--- config.mk ---
export PLATFORM = asap7
export DESIGN_NAME = check_scheduler
export DESIGN_NICKNAME = d
export VERILOG_FILES = /design/src/rtl/check_scheduler.sv
export SDC_FILE = /design/constraint.sdc
export NUM_CORES = 1
export LEC_CHECK = 0
export BUFFER_PORTS_ARGS = -buffer_cell BUFx2_ASAP7_75t_R
export CAP_MARGIN = 0
export CELL_PAD_IN_SITES_DETAIL_PLACEMENT = 1
export CELL_PAD_IN_SITES_GLOBAL_PLACEMENT = 1
export CORE_MARGIN = 1
export CORE_UTILIZATION = 30
export CORNER = TC
export CTS_CLUSTER_DIAMETER = 20
export DETAILED_ROUTE_END_ITERATION = 6
export HOLD_SLACK_MARGIN = 2.0
export PLACE_DENSITY = 0.8
export SYNTH_ARGS = -nofsm -noshare
export SYNTH_HDL_FRONTEND = slang
export SYNTH_SLANG_ARGS = --single-unit
--- constraint.sdc ---
# times in ps, capacitances in fF
create_clock -name clk -period 1550 [get_ports clk]
set_input_delay 77.5 -clock clk [delete_from_list [all_inputs] [get_ports clk]]
set_output_delay 77.5 -clock clk [all_outputs]
set_load 1 [all_outputs]
--- src/rtl/check_scheduler.sv ---
// Round-robin result-check scheduler: arbitrates requesters, compares
// expected vs actual words/widths, and keeps registered pass/fail statistics.
module check_scheduler #(
    parameter int WORD   = 64,
    parameter int NREQ   = 4,
    parameter int BITS_W = 7,
    parameter int CNT_W  = 16
) (
    input  logic                     clk,
    input  logic                     rst,
    input  logic                     start,
    input  logic                     finish,
    input  logic [NREQ-1:0]          req,
    input  logic [NREQ*WORD-1:0]     er,
    input  logic [NREQ*WORD-1:0]     ar,
    input  logic [NREQ*BITS_W-1:0]   er_bits,
    input  logic [NREQ*BITS_W-1:0]   ar_bits,
    output logic [NREQ-1:0]          gnt,
    output logic                     result_valid,
    output logic                     result_pass,
    output logic [2:0]               result_src,
    output logic [CNT_W-1:0]         result_step,
    output logic [CNT_W-1:0]         pass_count,
    output logic [CNT_W-1:0]         fail_count,
    output logic                     busy,
    output logic                     done
);

    localparam int IDX_W = (NREQ > 1) ? $clog2(NREQ) : 1;

    typedef enum logic [1:0] {S_IDLE, S_RUN, S_DONE} state_t;

    state_t            r_state;
    state_t            w_next;
    logic [IDX_W-1:0]  r_ptr;
    logic [IDX_W-1:0]  w_idx;
    logic              w_any;
    logic              w_clear;
    logic              w_pass;
    logic [CNT_W-1:0]  r_step;
    logic [CNT_W-1:0]  r_pass_cnt;
    logic [CNT_W-1:0]  r_fail_cnt;
    logic [CNT_W-1:0]  r_res_step;
    logic              r_valid;
    logic              r_pass;
    logic [2:0]        r_src;

    function automatic logic [IDX_W-1:0] wrap_idx(input logic [IDX_W-1:0] base, input int off);
        int s;
        s = int'(base) + off;
        if (s >= NREQ)
            s = s - NREQ;
        return IDX_W'(s);
    endfunction

    always_ff @(posedge clk or posedge rst) begin
        if (rst)
            r_state <= S_IDLE;
        else
            r_state <= w_next;
    end

    // NOTE: every signal driven in always_comb gets a default first, so no latch can form.
    always_comb begin
        w_next = r_state;
        case (r_state)
            S_IDLE:  if (start)  w_next = S_RUN;
            S_RUN:   if (finish) w_next = S_DONE;
            S_DONE:  if (start)  w_next = S_RUN;
            default: w_next = S_IDLE;
        endcase
    end

    always_comb begin
        busy    = (r_state == S_RUN);
        done    = (r_state == S_DONE);
        w_clear = start && (r_state != S_RUN);
    end

    // Scan from lowest to highest priority so the highest-priority hit is written last.
    always_comb begin
        w_idx = '0;
        gnt   = '0;
        w_any = 1'b0;
        for (int k = NREQ; k >= 1; k--) begin
            if (req[wrap_idx(r_ptr, k)])
                w_idx = wrap_idx(r_ptr, k);
        end
        if (r_state == S_RUN && |req) begin
            w_any = 1'b1;
            gnt   = NREQ'(1) << w_idx;
        end
    end

    assign w_pass = (er[w_idx*WORD +: WORD] == ar[w_idx*WORD +: WORD]) &&
                    (er_bits[w_idx*BITS_W +: BITS_W] == ar_bits[w_idx*BITS_W +: BITS_W]);

    // NOTE: sequential state uses non-blocking assignments only, so every flop samples pre-edge values.
    always_ff @(posedge clk or posedge rst) begin
        if (rst) begin
            r_ptr      <= IDX_W'(NREQ - 1);
            r_step     <= '0;
            r_pass_cnt <= '0;
            r_fail_cnt <= '0;
            r_res_step <= '0;
            r_valid    <= 1'b0;
            r_pass     <= 1'b0;
            r_src      <= '0;
        end else begin
            r_valid <= w_any;
            if (w_clear) begin
                r_step     <= '0;
                r_pass_cnt <= '0;
                r_fail_cnt <= '0;
            end else if (w_any) begin
                r_step <= r_step + CNT_W'(1);
                if (w_pass) begin
                    if (r_pass_cnt != '1)
                        r_pass_cnt <= r_pass_cnt + CNT_W'(1);
                end else begin
                    if (r_fail_cnt != '1)
                        r_fail_cnt <= r_fail_cnt + CNT_W'(1);
                end
            end
            if (w_any) begin
                r_ptr      <= w_idx;
                r_pass     <= w_pass;
                r_src      <= 3'(w_idx);
                r_res_step <= r_step;
            end
        end
    end

    assign result_valid = r_valid;
    assign result_pass  = r_pass;
    assign result_src   = r_src;
    assign result_step  = r_res_step;
    assign pass_count   = r_pass_cnt;
    assign fail_count   = r_fail_cnt;

endmodule

==> Flow_metrics.wiki, run 1 <==
{| class="wikitable"
! Metric !! Value
|-
| Run status || complete, but fails checks
|-
| Violated checks || max-slew violations
|-
| Peak supply drop || 1391 uV
|-
| Placeable core region || 610.3 sq um
|-
| Power share of the sequential group || 8.5%
|-
| Largest net degree at the start of global routing || 174
|-
| Number of global-route vias before repair || 17230
|-
| RSZ-0062 raised after global routing || no
|-
| Startpoint types || register
|-
| Mean cell area of the mapped netlist || 0.1375 sq um
|-
| Clock network fraction of design power || 7.0%
|-
| Leakage power of the design || 0.1659 uW
|-
| Placement Cell Area || 229.5 sq um
|-
| Total congestion overflow after global routing || 0
|-
| Die outline width || 26.89 um
|-
| Clock tree from TritonCTS || done
|-
| Internal power of the cells || 351.9 uW
|-
| Wire length of the first global-routing pass || 10890 um
|-
| Arrival time at the worst endpoint || 962 ps
|-
| Async set or reset register ratio after synthesis || 100.0%
|-
| Most frequent standard cell in the layout excluding fill and tap cells || BUFx2_ASAP7_75t_R
|-
| Post-CTS setup repair buffer count || 0
|-
| Amount of wire on M4 after detailed routing || 1002 um
|-
| Vias after detailed routing || 18180
|-
| GRT M2 Usage || 24.91%
|-
| Post-synthesis instance area || 185.8 sq um
|-
| CTS H-tree depth || 3
|-
| Worst setup path category || register to register
|-
| Largest driver fanout on the critical path || 152
|-
| Share of the yosys chip area belonging to registers || 14.69%
|-
| Global route hottest layer || M2
|-
| Nets || 2488
|-
| Most used cells in the layout excluding fill and tap cells || 633 x BUFx2_ASAP7_75t_R, 302 x OA211x2_ASAP7_75t_R, 146 x AO211x2_ASAP7_75t_R
|-
| Die Y || 26.89 um
|-
| Global routing usage on M4 || 6.287%
|-
| Final Cycle Share || 59.56%
|-
| Hold bufs inserted after CTS || 0
|-
| Count of state elements after synthesis || 72
|-
| Number of buffers added by the clock tree synthesis step || 9
|-
| Number of setup violations in the final report || 0
|-
| Switching power of the nets || 343.3 uW
|-
| Type of destination of the critical path || register
|-
| Number of max-slew violations in the final report || 138
|-
| Area growth from synthesis to layout || 25.13%
|-
| Pre-Repair DR Iteration Count || 4
|-
| Final WL || 7717 um
|-
| Placed wire-length estimate || 6248 um
|-
| Placement row count || 91
|-
| Largest buffer count on any clock path || 2
|-
| Iteration-0 DRC count of the detailed router || 619
|-
| Setup Skew || 5.320 ps
|-
| M3 layer wire length in the routed design || 3409 um
|-
| Port Buffers || 633
|-
| Slew margin rel. || -23.33%
|-
| Achievable clock frequency || 1083 MHz
|-
| Combined global-route utilization of all metal layers || 12.25%
|-
| Most common flop cell mapped by yosys || DFFASRHQNx1_ASAP7_75t_R
|-
| Diode insertion count for antenna repair || 0
|-
| Cells after Synth || 1351
|-
| Post-synth cell types || 39
|-
| Clock insertion delay at the later pin of the skew report || 57 ps
|-
| Relative contribution of combinational cells to total power || 84.5%
|-
| Clock period minus final worst setup slack || 923.1 ps
|-
| Worst-path clk slew || 22 ps
|-
| Fin Setup TNS || 0 ps
|-
| Actual slew at the worst max-slew pin || 394.6 ps
|-
| Fill count || 3682
|-
| Drt drc || 0
|-
| Via/cell ratio || 8.661
|-
| Class of the most critical hold timing path || input port to async pin
|-
| Required @ worst endpoint || 1589 ps
|-
| M2 Routed Length || 2586 um
|-
| Cell Pwr Density || 2990 nW/um^2
|-
| Clock root buffer || BUFx8_ASAP7_75t_R
|-
| Number of placed I/O pins || 635
|-
| Average wire length per cell after detail routing || 3.677 um
|-
| Area of all placed cells without fillers || 232.5 sq um
|-
| Sw frac || 49.37%
|-
| Maximum capacitance violations || 0
|-
| Placer Congestion || 0.6133
|-
| Number of warnings reported in the yosys synthesis log || 1
|-
| Floorplan die area || 722.9 sq um
|-
| GR Layer Usage M3 || 22.72%
|-
| Number of gates given a new drive strength after cts || 0
|-
| Layout cell share with drive strength beyond 1 || 65.73%
|-
| Antenna Nets Post-Route || 0
|-
| Sink Count || 72
|-
| Hold Vio Cnt, Final || 0
|-
| Multi-input gate area in the final layout || 142.8 sq um
|-
| Initial cell density of the core || 30.45%
|-
| Area used by sequential logic in the layout || 27.29 sq um
|}
==> cell usage after synthesis, types with 23 or more instances <==
| cell type | instances | area, sq um |
|---|---|---|
| BUFx3_ASAP7_75t_R | 24 | 2.100 |
| OR4x1_ASAP7_75t_R | 23 | 2.347 |
| XOR2x2_ASAP7_75t_R | 34 | 5.453 |
| DFFASRHQNx1_ASAP7_75t_R | 72 | 27.29 |
| INVx1_ASAP7_75t_R | 63 | 2.756 |
| AOI211x1_ASAP7_75t_R | 119 | 20.82 |
| OA211x2_ASAP7_75t_R | 302 | 35.23 |
| AND4x1_ASAP7_75t_R | 24 | 2.449 |
| AND3x1_ASAP7_75t_R | 36 | 3.149 |
| OA21x2_ASAP7_75t_R | 56 | 5.715 |
| BUFx2_ASAP7_75t_R | 144 | 10.50 |
| NAND2x1_ASAP7_75t_R | 35 | 3.062 |
| AO211x2_ASAP7_75t_R | 146 | 34.06 |
| AOI21x1_ASAP7_75t_R | 33 | 3.849 |
| AO21x1_ASAP7_75t_R | 73 | 6.386 |
==> power groups by stage <==
| stage | clock network, uW | logic [uW] | registers [uW] |
|---|---|---|---|
| after CTS | 49.5 | 586 | 59.1 |
| after detailed placement | 0 | 585 | 60.3 |
| after floorplan | 0 | 493 | 59.2 |
| final | 48.9 | 587 | 59.0 |
| after global placement | 0 | 578 | 59.9 |
| after global routing | 51.3 | 613 | 59.7 |
==> critical path, cell delays in order, from the launching register on <==
cell and delay, ps:
DFFASRHQNx1_ASAP7_75t_R 86, INVx2_ASAP7_75t_R 22, OAI21x1_ASAP7_75t_R 18, BUFx6f_ASAP7_75t_R 50, BUFx6f_ASAP7_75t_R 79, OA211x2_ASAP7_75t_R 98
AO211x2_ASAP7_75t_R 29, OA211x2_ASAP7_75t_R 46, AOI211x1_ASAP7_75t_R 18, AND5x1_ASAP7_75t_R 43, AND4x2_ASAP7_75t_R 47, AND5x2_ASAP7_75t_R 88
XNOR2x2_ASAP7_75t_R 46, AND2x2_ASAP7_75t_R 20
==> path summary, 6_finish.rpt <==
path | from | endpoint | slack, ps | cells past startpoint
min in group clk | finish | r_state[0]$_DFFE_PP0P_ | 33 | 2
max in group asynchronous | rst | r_ptr[0]$_DFFE_PP1P_ | 1358 | 3
worst min-delay path | rst | result_step[11]$_DFFE_PP0P_ | 25 | 2
worst max register to register | r_ptr[1]$_DFFE_PP1P_ | pass_count[0]$_DFFE_PP0P_ | 627 | 13
worst max-delay path | r_ptr[1]$_DFFE_PP1P_ | pass_count[0]$_DFFE_PP0P_ | 627 | 13
worst min register to register | result_src[1]$_DFFE_PP0P_ | result_src[1]$_DFFE_PP0P_ | 57 | 1
==> through the flow <==
stage	utilization [%]	setup WS, ps	std cells	hold slack (ps)	total power, uW
6_report	38.10	626.9	2099	24.62	695.3
4_1_cts	38.10	701.6	2099	25.75	694.5
3_3_place_gp	37.61	720.4	2083	57.33	638.2
3_5_place_dp	37.61	700.1	2083	58.03	645.0
2_1_floorplan	-	1005	1422	55.02	552.7
5_1_grt	38.10	661.7	2099	23.63	723.8
==> routing by layer <==
| metal | up-vias | share of wire (%) |
|---|---|---|
| M7 | - | 0 |
| M5 | 0 | 9.3 |
| M3 | 1452 | 44 |
| M4 | 465 | 13 |
| M1 | 6477 | - |
| M2 | 9786 | 34 |
| M6 | 0 | 0 |
==> logic make-up after synthesis <==
kind of cell,Yosys count,share of synthesized area (%)
other,2,0.04708
XOR/XNOR,56,4.833
buffers and inverters,234,8.435
flip-flops,72,14.69
AND/OR/NAND/NOR,193,9.902
AO/OA/AOI/OAI,794,62.09
==> state kept, by name, indices dropped and copies added, names as in the netlist <==
name	cells
fail_count	16
pass_count	16
r_ptr	2
r_state	2
r_step	16
result_pass	1
result_src	2
result_step	16
result_valid	1
==> area by class of cell <==
class | instances | area share, %
Clock buffer | 9 | 0.6772
Clock inverter | 7 | 0.6020
Inverter | 64 | 1.223
Multi-Input combinational cell | 1043 | 61.41
Sequential cell | 72 | 11.74
Tap cell | 182 | 2.282
Tie cell | 73 | 1.373
Timing Repair Buffer | 649 | 20.70
(Power assumes the default switching activity.)
==> run 2: changes to the inputs <==
clock period = 950 ps   (was 1550 ps; I/O delays follow)
==> Flow_metrics.wiki, run 2 (synthesis results as in run 1) <==
{| class="wikitable"
! Metric !! Value
|-
| Clock insertion delay at the later pin of the skew report || 55 ps (-2 ps)
|-
| Fin Setup TNS || 0 ps (unchanged)
|-
| Type of destination of the critical path || register
|-
| Combined global-route utilization of all metal layers || 12.32% (+0.073 points)
|-
| Clock tree from TritonCTS || done
|-
| Antenna Nets Post-Route || 0 (unchanged)
|-
| Die Y || 26.89 um (unchanged)
|-
| Peak supply drop || 1522 uV (+9.4%)
|-
| Maximum capacitance violations || 0 (unchanged)
|-
| Clock period minus final worst setup slack || 818.5 ps (-104.6 ps)
|-
| Fill count || 3720 (+1.0%)
|-
| RSZ-0062 raised after global routing || no
|-
| Internal power of the cells || 583.2 uW (+66%)
|-
| Placement row count || 91 (unchanged)
|-
| Chain of cells forming the critical path || INVx2 > AND3x1 > BUFx10 > BUFx24 > OA211x2 > AOI211x1 > OR4x1 > AOI211x1 > AND5x1 > AND4x2 > AND5x2 > XNOR2x2 > AND2x2
|-
| Port Buffers || 633 (unchanged)
|-
| Number of global-route vias before repair || 17300 (+0.44%)
|-
| Sink Count || 72 (unchanged)
|-
| Number of max-slew violations in the final report || 0 (-100%)
|-
| Slew margin rel. || 12.77% (+36 points)
|-
| Switching power of the nets || 559.4 uW (+63%)
|-
| Number of buffers added by the clock tree synthesis step || 9 (unchanged)
|-
| Total congestion overflow after global routing || 0 (unchanged)
|-
| Pre-Repair DR Iteration Count || 6 (+2)
|-
| Via/cell ratio || 8.577 (-0.97%)
|-
| Wire length of the first global-routing pass || 10960 um (+0.62%)
|-
| Run status || finished clean
|-
| Vias after detailed routing || 18120 (-0.36%)
|-
| Placeable core region || 610.3 sq um (unchanged)
|-
| Share of the core filled with cells in the final layout || 38.45% (+0.36 points)
|-
| Power share of the sequential group || 8.4% (about the same)
|-
| Actual slew at the worst max-slew pin || 279.1 ps (-115.5 ps)
|-
| Final WL || 7735 um (+0.23%)
|-
| Drt drc || 0 (unchanged)
|-
| Initial cell density of the core || 30.45% (unchanged)
|-
| Most frequent standard cell in the layout excluding fill and tap cells || BUFx2_ASAP7_75t_R
|-
| Required @ worst endpoint || 987 ps (-602 ps)
|-
| Die outline width || 26.89 um (unchanged)
|-
| Largest delay contributor family on the critical path || simple AND/OR/NAND/NOR gates
|-
| Hold Vio Cnt, Final || 0 (unchanged)
|-
| Dominant cell type by count on the critical path || AOI211x1_ASAP7_75t_R
|-
| Layout cell share with drive strength beyond 1 || 65.96% (+0.23 points)
|-
| Startpoint types || register
|-
| Leakage power of the design || 0.1701 uW (+2.5%)
|-
| CTS H-tree depth || 3 (unchanged)
|-
| Placer Congestion || 0.5960 (-2.8%)
|-
| Class of the most critical hold timing path || input port to register
|-
| Number of gates given a new drive strength after cts || 0 (unchanged)
|-
| Floorplan die area || 722.9 sq um (unchanged)
|-
| Worst setup path category || register to register
|-
| Largest buffer count on any clock path || 2 (unchanged)
|-
| Iteration-0 DRC count of the detailed router || 513 (-17%)
|-
| Relative contribution of combinational cells to total power || 84.5% (about the same)
|-
| Nets || 2501 (+0.52%)
|-
| Achievable clock frequency || 1222 MHz (+13%)
|-
| Buffer and inverter count on the worst path || 3 (unchanged)
|-
| Placed wire-length estimate || 6279 um (+0.50%)
|-
| Diode insertion count for antenna repair || 0 (unchanged)
|-
| Slack of the worst reg-to-reg path || 132 ps (-495 ps)
|-
| Worst-path clk slew || 17 ps (-4 ps)
|-
| Most used cells in the layout excluding fill and tap cells || 634 x BUFx2_ASAP7_75t_R, 302 x OA211x2_ASAP7_75t_R, 146 x AO211x2_ASAP7_75t_R
|-
| Setup Skew || 3.910 ps (-1.410 ps)
|-
| Arrival time at the worst endpoint || 855 ps (-107 ps)
|-
| Longest individual stage delay on the worst path || 90 ps (-8 ps)
|-
| Clock network fraction of design power || 7.0% (about the same)
|-
| Largest driver fanout on the critical path || 134 (-12%)
|-
| Final Cycle Share || 86.16% (+27 points)
|-
| Area growth from synthesis to layout || 26.30%
|-
| Average wire length per cell after detail routing || 3.662 um (-0.38%)
|-
| Number of setup violations in the final report || 0 (unchanged)
|-
| Sw frac || 48.95% (-0.42 points)
|-
| Crit-path slowest cell || AND5x2_ASAP7_75t_R
|-
| Cell Pwr Density || 4869 nW/um^2 (+63%)
|-
| Number of placed I/O pins || 635 (unchanged)
|-
| Clock root buffer || BUFx8_ASAP7_75t_R
|-
| Largest net degree at the start of global routing || 223 (+28%)
|}
==> run 2: changes by cell type in the layout (fill, tap and decap cells not counted), sizes merged <==
cell,delta
BUF,+14
CKINVDC,-1
==> run 2: area by class of cell <==
cell class / instances / area [sq um] / area share [%]
clock buffers: 10 / 1.779 / 0.7579
flip-flops and latches: 72 / 27.29 / 11.63
well taps: 182 / 5.307 / 2.261
clock inverters: 6 / 1.021 / 0.4349
tie cells: 73 / 3.193 / 1.361
multi-input cells: 1043 / 142.8 / 60.84
repair buffers: 662 / 50.48 / 21.51
inverters: 64 / 2.843 / 1.211
==> run 2: power groups by stage <==
stage                     combinational (uW)  clock, uW  sequential [uW]
after global routing                    1010       84.2             97.2
final                                    966       80.3             96.3
after global placement                   948          0             97.6
after floorplan                          805          0             96.7
after detailed placement                 958          0             98.2
after CTS                                960       81.5             96.5
==> run 2: metal layers <==
layer,vias to the layer above,wire [um],global-route usage [%]
M7,-,0,0
M6,0,0,0
M5,0,756,6.853
M4,462,930,5.710
M3,1428,3425,23.05
M2,9722,2623,25.17
M1,6503,-,-
==> run 2: timing repair <==
action | CTS | global route
setup buffers | 0 | 0
hold buffers | 0 | 1
endpoints found under the hold margin | 0 | 1
==> run 2: final timing paths <==
kind	startpoint	to	cells past startpoint
max	r_ptr[1]$_DFFE_PP1P_	pass_count[0]$_DFFE_PP0P_	13
min	finish	r_state[0]$_DFFE_PP0P_	3
max reg2reg	r_ptr[1]$_DFFE_PP1P_	pass_count[0]$_DFFE_PP0P_	13
min reg2reg	result_src[1]$_DFFE_PP0P_	result_src[1]$_DFFE_PP0P_	1
max in group asynchronous	rst	r_ptr[0]$_DFFE_PP1P_	3
min in group asynchronous	rst	result_step[10]$_DFFE_PP0P_	3
==> run 2: tightest hold or removal path: cells and delay by family <==
family                 cells  cell delay (ps)
AO/OA/AOI/OAI              1                9
buffers and inverters      2               32
==> run 2: metrics by stage <==
step                worst slack, ps  hold WS (ps)  std cells  area [sq um]  total power, uW
finish                        131.5         18.91       2112         234.7             1143
global route                  138.4         16.86       2112         234.7             1190
CTS                           208.4         2.071       2108         233.3             1138
detailed placement            213.6         57.48       2092         230.5             1056
global placement              221.1         57.44       2092         230.5             1046
floorplan                     405.3         43.48       1422         188.9            901.7
==> run 3: changes to the inputs <==
CELL_PAD_IN_SITES_DETAIL_PLACEMENT = unset   (was 1)
CELL_PAD_IN_SITES_GLOBAL_PLACEMENT = unset   (was 1)
PLACE_DENSITY = 0.66   (was 0.8)
==> Flow_metrics.wiki, run 3 (synthesis results as in run 1) <==
{| class="wikitable"
! Metric !! Value
|-
| Clock tree from TritonCTS || done
|-
| Average wire length per cell after detail routing || 3.442 um (-6.0%)
|-
| RSZ-0062 raised after global routing || no
|-
| Drt drc || 0 (unchanged)
|-
| Largest net degree at the start of global routing || 182 (-18%)
|-
| Peak supply drop || 1724 uV (+13%)
|-
| Slew margin rel. || -32.96% (-46 points)
|-
| Longest individual stage delay on the worst path || 90 ps (about the same)
|-
| Power share of the sequential group || 8.5% (about the same)
|-
| Class of the most critical hold timing path || input port to async pin
|-
| Post-Layout Cell Count || 2105 (-0.33%)
|-
| Placed cells || 2087 (-0.24%)
|-
| Nets || 2494 (-0.28%)
|-
| Placeable core region || 610.3 sq um (unchanged)
|-
| Initial cell density of the core || 30.45% (unchanged)
|-
| Fin Setup TNS || 0 ps (unchanged)
|-
| Post-CTS setup repair buffer count || 0 (unchanged)
|-
| Number of placed I/O pins || 635 (unchanged)
|-
| Clock network fraction of design power || 6.9% (about the same)
|-
| Largest delay contributor family on the critical path || simple AND/OR/NAND/NOR gates
|-
| Iteration-0 DRC count of the detailed router || 643 (+25%)
|-
| Worst setup path category || register to register
|-
| Cell Pwr Density || 4834 nW/um^2 (-0.72%)
|-
| Number of max-slew violations in the final report || 105 (+105)
|-
| Run status || complete, but fails checks
|-
| Type of destination of the critical path || register
|-
| Hold Vio Cnt, Final || 0 (unchanged)
|-
| Largest driver fanout on the critical path || 125 (-6.7%)
|-
| Wire length of the first global-routing pass || 10290 um (-6.1%)
|-
| Combined global-route utilization of all metal layers || 11.48% (-0.84 points)
|-
| Sink Count || 72 (unchanged)
|-
| Final Cycle Share || 80.84% (-5.3 points)
|-
| Port Buffers || 633 (unchanged)
|-
| Number of gates given a new drive strength after cts || 0 (unchanged)
|-
| Pre-Repair DR Iteration Count || 4 (-2)
|-
| Startpoint types || register
|-
| Buffer and inverter count on the worst path || 3 (unchanged)
|-
| Antenna Nets Post-Route || 0 (unchanged)
|-
| Die Y || 26.89 um (unchanged)
|-
| Crit-path slowest cell || AND5x2_ASAP7_75t_R
|-
| Placement row count || 91 (unchanged)
|-
| Required @ worst endpoint || 987 ps (about the same)
|-
| Slack of the worst reg-to-reg path || 182 ps (+51 ps)
|-
| Vias after detailed routing || 17970 (-0.83%)
|-
| Total congestion overflow after global routing || 0 (unchanged)
|-
| Maximum capacitance violations || 0 (unchanged)
|-
| Floorplan die area || 722.9 sq um (unchanged)
|-
| Relative contribution of combinational cells to total power || 84.6% (about the same)
|-
| CTS H-tree depth || 3 (unchanged)
|-
| Leakage power of the design || 0.1681 uW (-1.2%)
|-
| Diode insertion count for antenna repair || 0 (unchanged)
|-
| Layout cell share with drive strength beyond 1 || 65.83% (-0.12 points)
|-
| Setup Skew || 5.576 ps (+1.666 ps)
|-
| Clock root buffer || BUFx8_ASAP7_75t_R
|-
| Chain of cells forming the critical path || INVx2 > AND3x1 > BUFx10 > BUFx24 > OA211x2 > AOI211x1 > OR4x1 > AOI211x1 > AND5x1 > AND4x2 > AND5x2 > XNOR2x2 > AND2x2
|-
| Number of buffers added by the clock tree synthesis step || 9 (unchanged)
|-
| Die outline width || 26.89 um (unchanged)
|-
| Actual slew at the worst max-slew pin || 425.5 ps (+146.4 ps)
|-
| Arrival time at the worst endpoint || 805 ps (-50 ps)
|-
| Clock period minus final worst setup slack || 768.0 ps (-50.53 ps)
|-
| Number of cells traversed by the worst register-to-register path || 13 (unchanged)
|-
| Largest buffer count on any clock path || 2 (unchanged)
|-
| Area growth from synthesis to layout || 25.49%
|-
| Internal power of the cells || 574.2 uW (-1.5%)
|-
| Sw frac || 49.05% (+0.092 points)
|-
| Most frequent standard cell in the layout excluding fill and tap cells || BUFx2_ASAP7_75t_R
|-
| Hold_ws || 3.447 ps (-15.46 ps)
|-
| Most used cells in the layout excluding fill and tap cells || 634 x BUFx2_ASAP7_75t_R, 302 x OA211x2_ASAP7_75t_R, 146 x AO211x2_ASAP7_75t_R
|-
| Setup WS post-layout || 182.0 ps (+50.53 ps)
|-
| Worst-path clk slew || 22 ps (+4 ps)
|-
| Destination of the worst register-to-register timing path || pass_count[0]$_DFFE_PP0P_
|-
| Violated checks || max-slew violations
|-
| Placement-stage worst setup slack || 248.2 ps (+34.53 ps)
|-
| Fill count || 2890 (-22%)
|-
| Placed wire-length estimate || 5843 um (-6.9%)
|-
| Dominant cell type by count on the critical path || AOI211x1_ASAP7_75t_R
|-
| Number of global-route vias before repair || 16630 (-3.9%)
|-
| Via/cell ratio || 8.534 (-0.50%)
|-
| Number of setup violations in the final report || 0 (unchanged)
|-
| Achievable clock frequency || 1302 MHz (+6.6%)
|-
| Clock insertion delay at the later pin of the skew report || 57 ps (+2 ps)
|-
| Launch instance of the worst register-to-register path || r_ptr[1]$_DFFE_PP1P_
|-
| Final WL || 7245 um (-6.3%)
|-
| Switching power of the nets || 552.9 uW (-1.2%)
|-
| Placer Congestion || 0.6108 (+2.5%)
|}
run 3: how the worst max path moves through the flow:
| stage | startpoint | to | slack [ps] | cells past startpoint |
|---|---|---|---|---|
| after detailed placement | r_ptr[1]$_DFFE_PP1P_ | pass_count[0]$_DFFE_PP0P_ | 248 | 12 |
| after floorplan | r_ptr[1]$_DFFE_PP1P_ | pass_count[4]$_DFFE_PP0P_ | 405 | 14 |
| after global placement | r_ptr[1]$_DFFE_PP1P_ | pass_count[0]$_DFFE_PP0P_ | 255 | 12 |
| after global routing | r_ptr[1]$_DFFE_PP1P_ | pass_count[0]$_DFFE_PP0P_ | 182 | 13 |
| after CTS | r_ptr[1]$_DFFE_PP1P_ | pass_count[0]$_DFFE_PP0P_ | 243 | 12 |
| final | r_ptr[1]$_DFFE_PP1P_ | pass_count[0]$_DFFE_PP0P_ | 182 | 13 |
run 3: final cells by class:
class	count	area (sq um)	area share, %
well taps	182	5.307	2.276
inverters	64	2.843	1.219
clock buffers	9	1.575	0.6753
multi-input cells	1043	142.8	61.23
flip-flops and latches	72	27.29	11.70
clock inverters	7	0.9769	0.4189
repair buffers	655	49.22	21.11
tie cells	73	3.193	1.369
run 3: what timing repair did:
| item | 4_1_cts | 5_1_grt |
|---|---|---|
| hold buffers | 1 | 0 |
| endpoints found under the hold margin | 1 | 0 |
| endpoints found under the setup margin | 0 | 0 |
run 3: through the flow:
stage	area, sq um	util [%]	total power (uW)
final	233.2	38.21	1127
after global routing	233.2	38.21	1175
after CTS	232.8	38.14	1129
after detailed placement	230.1	37.71	1049
after global placement	230.1	37.71	1040
after floorplan	188.9	-	901.7
run 3: power by group through the flow:
stage                     clock network, uW  logic, uW  registers, uW
final                                  77.9        953           96.1
after global routing                   81.6        997           97.2
after CTS                              78.9        953           96.4
after detailed placement                  0        951           98.1
after global placement                    0        942           97.8
after floorplan                           0        805           96.7
run 3: layer usage:
metal  wire, um  vias to the layer above  global-route usage (%)
M1            -                     6489                       -
M2         2505                     9647                   24.40
M3         3232                     1411                   21.25
M4          881                      418                   5.275
M5          626                        0                   5.703
M6            0                        0                       0
M7            0                        -                       0
